[src/rtl/trace_capture_ctrl.sv]
// Capture sequencer for the trace datapath: arm, wait for a trigger, gate FIFO
// writes during capture, and stop on event limit, FIFO overflow or abort.
module trace_capture_ctrl #(
  parameter int pCNT_WIDTH  = 16,
  parameter int pTRIG_PULSE = 8
) (
  input  logic                  trace_clk,
  input  logic                  reset_n,
  input  logic                  I_arm,
  input  logic                  I_abort,
  input  logic [1:0]            I_trig_mode,
  input  logic                  I_m3_trig,
  input  logic                  I_match_hit,
  input  logic [pCNT_WIDTH-1:0] I_max_events,
  input  logic                  I_event_valid,
  input  logic                  I_fifo_full,
  output logic                  O_fifo_wr,
  output logic                  O_armed,
  output logic                  O_capturing,
  output logic                  O_done,
  output logic                  O_overflow,
  output logic [pCNT_WIDTH-1:0] O_event_count,
  output logic                  O_trig_out,
  output logic [1:0]            O_dbg_state
);

  localparam int PW = $clog2(pTRIG_PULSE + 1);
  localparam logic [PW-1:0] PULSE_LOAD = PW'(pTRIG_PULSE);

  typedef enum logic [1:0] {S_IDLE, S_ARMED, S_CAPTURE, S_DONE} state_t;

  // Handshake: O_fifo_wr is a single-cycle write strobe; the FIFO accepts the
  // event whenever the strobe is high, which is only possible when not full.
  state_t                state_q, state_next;
  logic [pCNT_WIDTH-1:0] count_q, count_next, count_inc;
  logic                  overflow_q, overflow_next;
  logic                  m3_prev_q, m3_prev_next;
  logic [PW-1:0]         pulse_q, pulse_next;
  logic                  m3_edge, trig_hit;

  assign O_armed       = (state_q == S_ARMED);
  assign O_capturing   = (state_q == S_CAPTURE);
  assign O_done        = (state_q == S_DONE);
  assign O_overflow    = overflow_q;
  assign O_event_count = count_q;
  assign O_trig_out    = (pulse_q != '0);
  assign O_dbg_state   = state_q;
  assign O_fifo_wr     = I_event_valid & O_capturing & ~I_fifo_full;

  assign count_inc = (&count_q) ? count_q : count_q + 1'b1;
  assign m3_edge   = I_m3_trig & ~m3_prev_q;

  always_comb begin
    trig_hit = 1'b0;
    case (I_trig_mode)
      2'd0:    trig_hit = 1'b1;
      2'd1:    trig_hit = m3_edge;
      2'd2:    trig_hit = I_match_hit;
      default: trig_hit = m3_edge | I_match_hit;
    endcase
  end

  always_comb begin
    state_next    = state_q;
    count_next    = count_q;
    overflow_next = overflow_q;
    m3_prev_next  = m3_prev_q;
    pulse_next    = (pulse_q != '0) ? pulse_q - 1'b1 : pulse_q;
    case (state_q)
      S_IDLE, S_DONE: begin
        if (I_arm) begin
          state_next    = S_ARMED;
          count_next    = '0;
          overflow_next = 1'b0;
          m3_prev_next  = I_m3_trig;
        end
      end
      S_ARMED: begin
        m3_prev_next = I_m3_trig;
        if (I_abort) begin
          state_next = S_DONE;
        end else if (trig_hit) begin
          state_next = S_CAPTURE;
          // A pulse already in flight runs to completion and is not restarted.
          if (pulse_q == '0) pulse_next = PULSE_LOAD;
        end
      end
      S_CAPTURE: begin
        if (O_fifo_wr) count_next = count_inc;
        if (I_abort) state_next = S_DONE;
        if (O_fifo_wr && (I_max_events != '0) && (count_inc == I_max_events))
          state_next = S_DONE;
        if (I_event_valid && I_fifo_full) begin
          overflow_next = 1'b1;
          state_next    = S_DONE;
        end
      end
      default: state_next = S_IDLE;
    endcase
  end

  always_ff @(posedge trace_clk or negedge reset_n) begin
    if (!reset_n) begin
      state_q    <= S_IDLE;
      count_q    <= '0;
      overflow_q <= 1'b0;
      m3_prev_q  <= 1'b0;
      pulse_q    <= '0;
    end else begin
      state_q    <= state_next;
      count_q    <= count_next;
      overflow_q <= overflow_next;
      m3_prev_q  <= m3_prev_next;
      pulse_q    <= pulse_next;
    end
  end

endmodule

[config.mk]
export PLATFORM = ihp-sg13g2
export DESIGN_NAME = trace_capture_ctrl
export DESIGN_NICKNAME = d
export VERILOG_FILES = /design/src/rtl/trace_capture_ctrl.sv
export SDC_FILE = /design/constraint.sdc
export NUM_CORES = 1
export LEC_CHECK = 0
export BUFFER_PORTS_ARGS = -buffer_cell sg13g2_buf_2
export CAP_MARGIN = 10
export CORE_MARGIN = 20
export CORE_UTILIZATION = 55
export CTS_CLUSTER_DIAMETER = 40
export CTS_CLUSTER_SIZE = 8
export DETAILED_ROUTE_END_ITERATION = 10
export GPL_TIMING_DRIVEN = 0
export HOLD_SLACK_MARGIN = 0.08
export PLACE_DENSITY_LB_ADDON = 0.25
export SLEW_MARGIN = 0
export SYNTH_ARGS = -nofsm -noshare
export SYNTH_HDL_FRONTEND = slang
export SYNTH_SLANG_ARGS = --single-unit
[constraint.sdc]
create_clock -name trace_clk -period 3.02 [get_ports trace_clk]
set_input_delay 0.302 -clock trace_clk [delete_from_list [all_inputs] [get_ports trace_clk]]
set_output_delay 0.302 -clock trace_clk [all_outputs]
set_load 0.02 [all_outputs]
=== After elaboration in Yosys (flattened, before gate mapping) ===
Index checks and enable logic that the tools add are counted.

* Register bits: 24
* Bits of input ports: 26
* Output and inout port bits: 24

* Add/subtract/negate cells: 2
* Eq/ne operators: 11
* Multiplexer cells: 22
* Bitwise logic cells: 6
* Reductions and logical operators: 16

{| class="wikitable"
|+ Operators with widths
! operator !! count
|-
| 16-bit 2-to-1 mux || 3
|-
| 16-bit one-hot mux with 2 select lines || 1
|-
| 4-bit 2-to-1 mux || 5
|-
| 16-bit by 1-bit adder with 16-bit output (second input constant) || 1
|-
| 16-bit equality test || 1
|-
| 16-bit AND reduction || 1
|-
| 16-bit nonzero test || 1
|-
| 2-bit 2-to-1 mux || 6
|-
| 3-bit AND reduction || 3
|-
| 2-bit equality test (second input constant) || 3
|-
| 2-bit one-hot mux with 3 select lines || 1
|-
| 2-bit by 1-bit equality test with 1-bit output (second input constant) || 2
|-
| 2-bit zero test || 2
|-
| 4-bit zero test || 1
|-
| 2-bit != test (second input constant) || 2
|-
| 4-bit by 2-bit != test with 1-bit output (second input constant) || 1
|-
| 1-bit one-hot mux with 2 select lines || 2
|-
| 2-bit nonzero test || 2
|-
| 4-bit nonzero test || 1
|-
| 4-bit by 1-bit subtractor with 4-bit output (second input constant) || 1
|-
| 1-bit AND || 3
|-
| 1-bit logical AND || 3
|-
| 1-bit 2-to-1 mux || 3
|-
| 3-bit by 2-bit != test with 1-bit output (second input constant) || 1
|-
| other kinds (6) || 7
|}

=== Depth between registers and ports, before layout ===
Gate-level depths: netlist (run 1).

* Depth in word-level cells: 8
* Depth in mapped cells: 10
* Depth with buffers taken out: 9

=== Worst setup path before layout (run 1) ===
OpenSTA, ideal clock, no wires.

* Path kind: reg2reg
* Start: reg count_q[5], in the netlist O_event_count[5]
* End: reg state_q[0], in the netlist O_dbg_state[0]
* Library setup time: 0.129 ns
* Arrival: 1.433 ns
* Data required time: 2.891 ns
* Path slack: 1.458 ns
* Stages on the path, launching flop included: 10
* Buffers on the path: 2
* Period minus slack after synthesis: 1.562 ns
* Cell sequence: dfrbpq_1 buf_8 nand4_1 buf_2 nor3_1 mux2_1 xor2_1 nor4_1 nand4_1 o21ai_1

* Cells in the longest elaborated chain, start to end: 7

{| class="wikitable"
|+ RTL lines
! element !! line !! text
|-
| from (decl) || 35 || <nowiki>logic [pCNT_WIDTH-1:0] count_q, count_next, count_inc;</nowiki>
|-
| from (signal assigned) || 111 || <nowiki>count_q <= count_next;</nowiki>
|-
| 16-bit by 1-bit adder with 16-bit output or 16-bit AND reduction (tied branches) || 50 || <nowiki>assign count_inc = (&count_q) ? count_q : count_q + 1'b1;</nowiki>
|-
| 16-bit 2-to-1 mux (*) || 50 ||
|-
| 16-bit equality test (*) || 91 || <nowiki>if (O_fifo_wr && (I_max_events != '0) && (count_inc == I_max_events))</nowiki>
|-
| 1-bit logical AND (*) || 91 ||
|-
| 2-bit 2-to-1 mux || 91 ||
|-
| 2-bit 2-to-1 mux || 93 || <nowiki>if (I_event_valid && I_fifo_full) begin</nowiki>
|-
| 2-bit one-hot mux with 3 select lines || 69 || <nowiki>case (state_q)</nowiki>
|-
| to (signal assigned) || 110 || <nowiki>state_q <= state_next;</nowiki>
|-
| to (decl) || 34 || <nowiki>state_t state_q, state_next;</nowiki>
|}

Mark *: on every way between the ends. The rest lies on a longest branch, timed or not.
A chain may end at the register's enable or synchronous reset.

=== Final worst setup path (run 1) ===
* Start: reg count_q[3], in the netlist O_event_count[3]
* End: reg state_q[0], in the netlist O_dbg_state[0]

The elaborated chain is that of the path after synthesis.

==> results of run 1 <==
==> how the worst max path moves through the flow <==
stage / startpoint / slack, ns / depth (start not counted) / end
2_1_floorplan: O_event_count[5] / 1.46 / 9 / O_dbg_state[0]
3_3_place_gp: O_event_count[15] / 1.21 / 7 / O_dbg_state[0]
3_5_place_dp: O_event_count[3] / 1.14 / 9 / O_dbg_state[0]
4_1_cts: O_event_count[3] / 1.10 / 9 / O_dbg_state[0]
5_1_grt: O_event_count[1] / 0.94 / 11 / O_dbg_state[0]
6_report: O_event_count[3] / 1.06 / 9 / O_dbg_state[0]
==> stage by stage <==
step / cell area (um2) / total power, mW
3_5_place_dp: 3990 / 0.786
5_1_grt: 4060 / 0.950
6_report: 4060 / 0.908
2_1_floorplan: 3430 / 0.682
3_3_place_gp: 3880 / 0.770
4_1_cts: 4060 / 0.912
==> state kept, by name (all words and copies together), names as in the netlist <==
name,flops
O_event_count,16
pulse_q,4
O_dbg_state,2
O_overflow,1
m3_prev_q,1
==> layer usage <==
layer / wire (um) / track usage [%]
Metal2: 3920 / 20.2
Metal3: 3600 / 12.1
Metal4: 369 / 0
Metal5: 0 / 0
==> report_power, final <==
part	internal, mW	switching [mW]
Clock	0.0611	0.0665
Combinational	0.100	0.145
Sequential	0.503	0.0323
==> cell type report <==
class                      count  area, um2  share of cell area [%]
inverter                      15       81.6                    2.01
sequential                    24       1180                    29.0
timing repair buffer          64        553                    13.6
multi-input combinational    195       2020                    49.8
buffer                        13        154                    3.80
clock buffer                   5       72.6                    1.79
==> layout by cell type, fill, tap and decap left out, drive strengths merged, types with 2 or more instances in the layout <==
| cell type | count |
|---|---|
| nor4 | 16 |
| nand3 | 17 |
| and4 | 4 |
| xor2 | 6 |
| nand2b | 6 |
| nor3 | 15 |
| dfrbpq | 24 |
| a22oi | 3 |
| xnor2 | 10 |
| and3 | 6 |
| a21o | 3 |
| or3 | 4 |
| nand3b | 3 |
| buf | 82 |
| and2 | 6 |
| nor2b | 3 |
| inv | 15 |
| nand2 | 17 |
| nand4 | 13 |
| a221oi | 2 |
| o21ai | 19 |
| mux2 | 2 |
| nor2 | 17 |
| a21oi | 21 |
==> critical path, delay by kind of cell (launching register included) <==
kind / cells / cell delay (ns)
multiplexers: 1 / 0.22
AND/OR/NAND/NOR: 4 / 0.78
buffers and inverters: 2 / 0.31
XOR/XNOR: 1 / 0.10
AO/OA/AOI/OAI: 1 / 0.12
flip-flops: 1 / 0.29
==> cell families after synthesis <==
kind of cell,Yosys count,synth area share [%]
AO/OA/AOI/OAI,48,13.6
multiplexers,2,1.06
buffers and inverters,28,6.87
AND/OR/NAND/NOR,129,37.5
flip-flops,24,34.2
XOR/XNOR,16,6.76
==> metrics.yaml, run 1 <==
status: "completed"
path_cells: "nand4_1 > buf_2 > buf_1 > nor3_1 > mux2_1 > xor2_1 > nor4_1 > nand4_1 > o21ai_1"
drt_wl_total_um: 7890
cts_tree: "done"
tns_ns: 0
fin_crit_sh_pct: 64.7
gp_congestion: 0.544
synth_top_area_cell: "dfrbpq_1"
syn_avg_cell_area_um2: 13.9
final_cell_count_no_fill: 316
worstRegToRegCells: 9
portBuffers: 49
cts_resized: 0
slowest_delay_ns: 0.29
hold_depth: 2
rr_endpoint: "O_dbg_state[0]"
cp_slowest_cell: "dfrbpq_1"
start_kind: "register"
detail_route.iter0.violations: 99
avgViaCountPerCell: 6.32
htree_num_levels: 2
clk_pin_slew_ns: 0.05
cts_sinks: 24
dieArea_um2: 14200
rrSetupSlack_ns: 1.06
num_vias: 1998
die_y_um: 119
post-cts-setup-buffers: 0
max_cap_violations: 0
min_to: "O_overflow"
final_nets: 344
ys_seq_area_share_pct: 34.2
rsz0062_at_grt: "false"
n_fill_cell: 319
antenna_found_initial: 0
min_from: "O_overflow"
dieWidth_um: 119
grt_pass1_vias: 2073
taps: 0
post-place-ws_ns: 1.14
ir_drop_uv: 2730
wl_per_cell_um: 25.0
syn_inst: 247
rows: 20
hp-class: "register to register"
syn2layout_area_growth_pct: 18.2
worstPathMaxFanout: 8
numCtsBuffers: 5
synth_area_leaders: "dfrbpq_1, a21oi_1, o21ai_1, nand3_1, xnor2_1"
gr-total-overflow: 0
drc: 0
synth_seq_cells: 24
hold_violations: 0
ys.flop_type: "dfrbpq_1"
start_util_pct: 57.7
grt_max_degree: 9
power_density_nw_per_um2: 224
coreArea_um2: 5950
num_antenna_cells: 0
required_ns: 3.08
cp-end-kind: "register"
grtUsageTotal_pct: 7.81
cts_hold_buf: 0
ant_nets: 0
synth_fp_nets: 273
grt_pass1_wl_um: 12600
fin_crit_ns: 1.96
fin_worst_skew_ns: 0.00359
synth_common_cells: "dfrbpq_1, a21oi_1, o21ai_1"
clockRootBuffer: "buf_4"
syn-cell-area_um2: 3430
finalMaxSlewViolations: 0
ioPinCount: 50
crit_type: "register to register"
netlist.area_leader.share_pct: 34.2
yosysWarnings: 1
worst_pin_slew_ns: 0.394
post-route-util_pct: 68.2
timing.fmax_mhz: 511
placed_cells: 311
yosysMostFrequentCell: "dfrbpq_1"
worst_path_most_repeated_cell: "nand4_1"
fin_hold_ws_ns: 0.292
fin_ws_ns: 1.06
cts_buffer_depth: 2
leakagePower_nw: 135
max-slew-margin-rel_pct: 84.3
first_pass_iters: 4
cp.arrival_ns: 2.01
clock_latency_ns: 0.19
hpwlAfterDp_um: 6550
r2r_start: "O_event_count[3]"
yosys.cell_types.count: 34
drv_fanout: 0
drive_gt1_share_pct: 21.5
setup_viol: 0
(Power assumes the default switching activity.)
==> run 2: changes to the inputs <==
- CORE_UTILIZATION: 55 -> 50
- clock period: 3.02 -> 1.7 ns (I/O delays scaled with it)
==> metrics.yaml, run 2 (synthesis gave the netlist of run 1 again) <==
fin_crit_ns: 1.67
clock_latency_ns: 0.19
placed_cells: 311
fin_crit_sh_pct: 98.4
worst_pin_slew_ns: 0.287
power_density_nw_per_um2: 368
dieWidth_um: 123
fin_worst_skew_ns: 0.00360
max_cap_violations: 0
ir_drop_uv: 4820
placed_area_um2: 3990
avgViaCountPerCell: 6.32
hpwlAfterDp_um: 6460
rsz0062_at_grt: "true"
fin_area_um2: 4390
worstPathMaxFanout: 8
hp-class: "input port to register"
hold_violations: 0
grtUsageTotal_pct: 7.27
grt_pass1_wl_um: 12800
p_int_mw: 1.19
cp-endpoint: "O_dbg_state[0]"
max-slew-margin-rel_pct: 88.6
cts_buffer_depth: 2
cts_tree: "done"
dieArea_um2: 15100
coreArea_um2: 6550
ioPinCount: 50
finalMaxSlewViolations: 0
die_y_um: 123
antenna_found_initial: 0
portBuffers: 49
clock_power_share_pct: 13.7
cts_hold_buf: 0
drv_fanout: 0
start_kind: "register"
clk_pin_slew_ns: 0.04
required_ns: 1.75
post-place-ws_ns: -0.191
setup_viol: 0
rows: 21
final_cell_mix: "buf_2, buf_1, o21ai_1, a21oi_1"
fin_ws_ns: 0.0269
post-route-util_pct: 67.1
power_mw: 1.62
grt_pass1_vias: 2054
worstRegToRegCells: 10
drt_wl_total_um: 8580
cts_sinks: 24
power.switching_uw: 429
grt_max_degree: 9
pwr-share-seq_pct: 58.9
p_comb_share_pct: 27.3
crit_start: "O_event_count[5]"
final_common_cell: "buf_2"
taps: 0
largest_reg_flops: 16
rr_endpoint: "O_dbg_state[0]"
leakagePower_nw: 159
tns_ns: 0
first_pass_iters: 4
num_vias: 2144
detail_route.iter0.violations: 150
ant_nets: 0
gr-total-overflow: 0
start_util_pct: 52.4
wl_per_cell_um: 25.3
final_cell_count_no_fill: 339
cp-end-kind: "register"
rrSetupSlack_ns: 0.03
timing.fmax_mhz: 598
clockRootBuffer: "buf_4"
numCtsBuffers: 5
syn2layout_area_growth_pct: 27.9
crit_type: "register to register"
drive_gt1_share_pct: 28.9
drc: 0
r2r_start: "O_event_count[5]"
num_antenna_cells: 0
htree_num_levels: 2
fin_hold_ws_ns: 0.171
cp.arrival_ns: 1.73
status: "completed"
swShare_pct: 26.6
gp_congestion: 0.559
final_nets: 367
[run 2: cell count changes in the layout (fill, tap and decap cells not counted), sizes merged]
cell  previous run  this run
buf             82       105
[run 2: metal layers]
layer	wire, um	GRT usage (%)	share of wire [%]
Metal2	4270	18.5	50
Metal3	3780	11.4	44
Metal4	541	0.0618	6.3
Metal5	0	0	0
[run 2: worst max-delay path, stage by stage, from the launching register on]
cell      delay (ns)
dfrbpq_2        0.20
buf_8           0.07
nand4_1         0.15
buf_2           0.13
buf_8           0.09
nor3_2          0.10
mux2_1          0.21
xor2_1          0.13
nor4_2          0.14
nand4_1         0.18
o21ai_1         0.13
[run 2: area by class of cell]
| cell class | count | area (um2) |
|---|---|---|
| timing repair buffer | 89 | 806 |
| sequential | 24 | 1190 |
| fill | 328 | 2160 |
| inverter | 15 | 81.6 |
| buffer | 11 | 140 |
| multi-input combinational | 195 | 2110 |
| clock buffer | 5 | 72.6 |
[run 2: what timing repair did]
| item | CTS | global route |
|---|---|---|
| setup buffers | 5 | 20 |
| resized for setup | 15 | 20 |
| endpoints found under the setup margin | 3 | 4 |
| pin swaps | 10 | 13 |
[run 2: worst min path at each step]
stage | end | cells after the start | startpoint
2_1_floorplan | O_dbg_state[0] | 0 | reset_n
3_3_place_gp | O_overflow | 2 | O_overflow
3_5_place_dp | O_overflow | 2 | O_overflow
4_1_cts | O_overflow | 3 | I_event_valid
5_1_grt | O_overflow | 3 | I_event_valid
6_report | O_overflow | 3 | I_event_valid
[run 2: power by group through the flow]
stage	clock network (mW)	logic (mW)	registers [mW]
floorplan	0	0.245	0.967
global placement	0	0.412	0.956
detailed placement	0	0.435	0.958
CTS	0.230	0.437	0.950
global route	0.246	0.487	0.959
finish	0.222	0.442	0.953
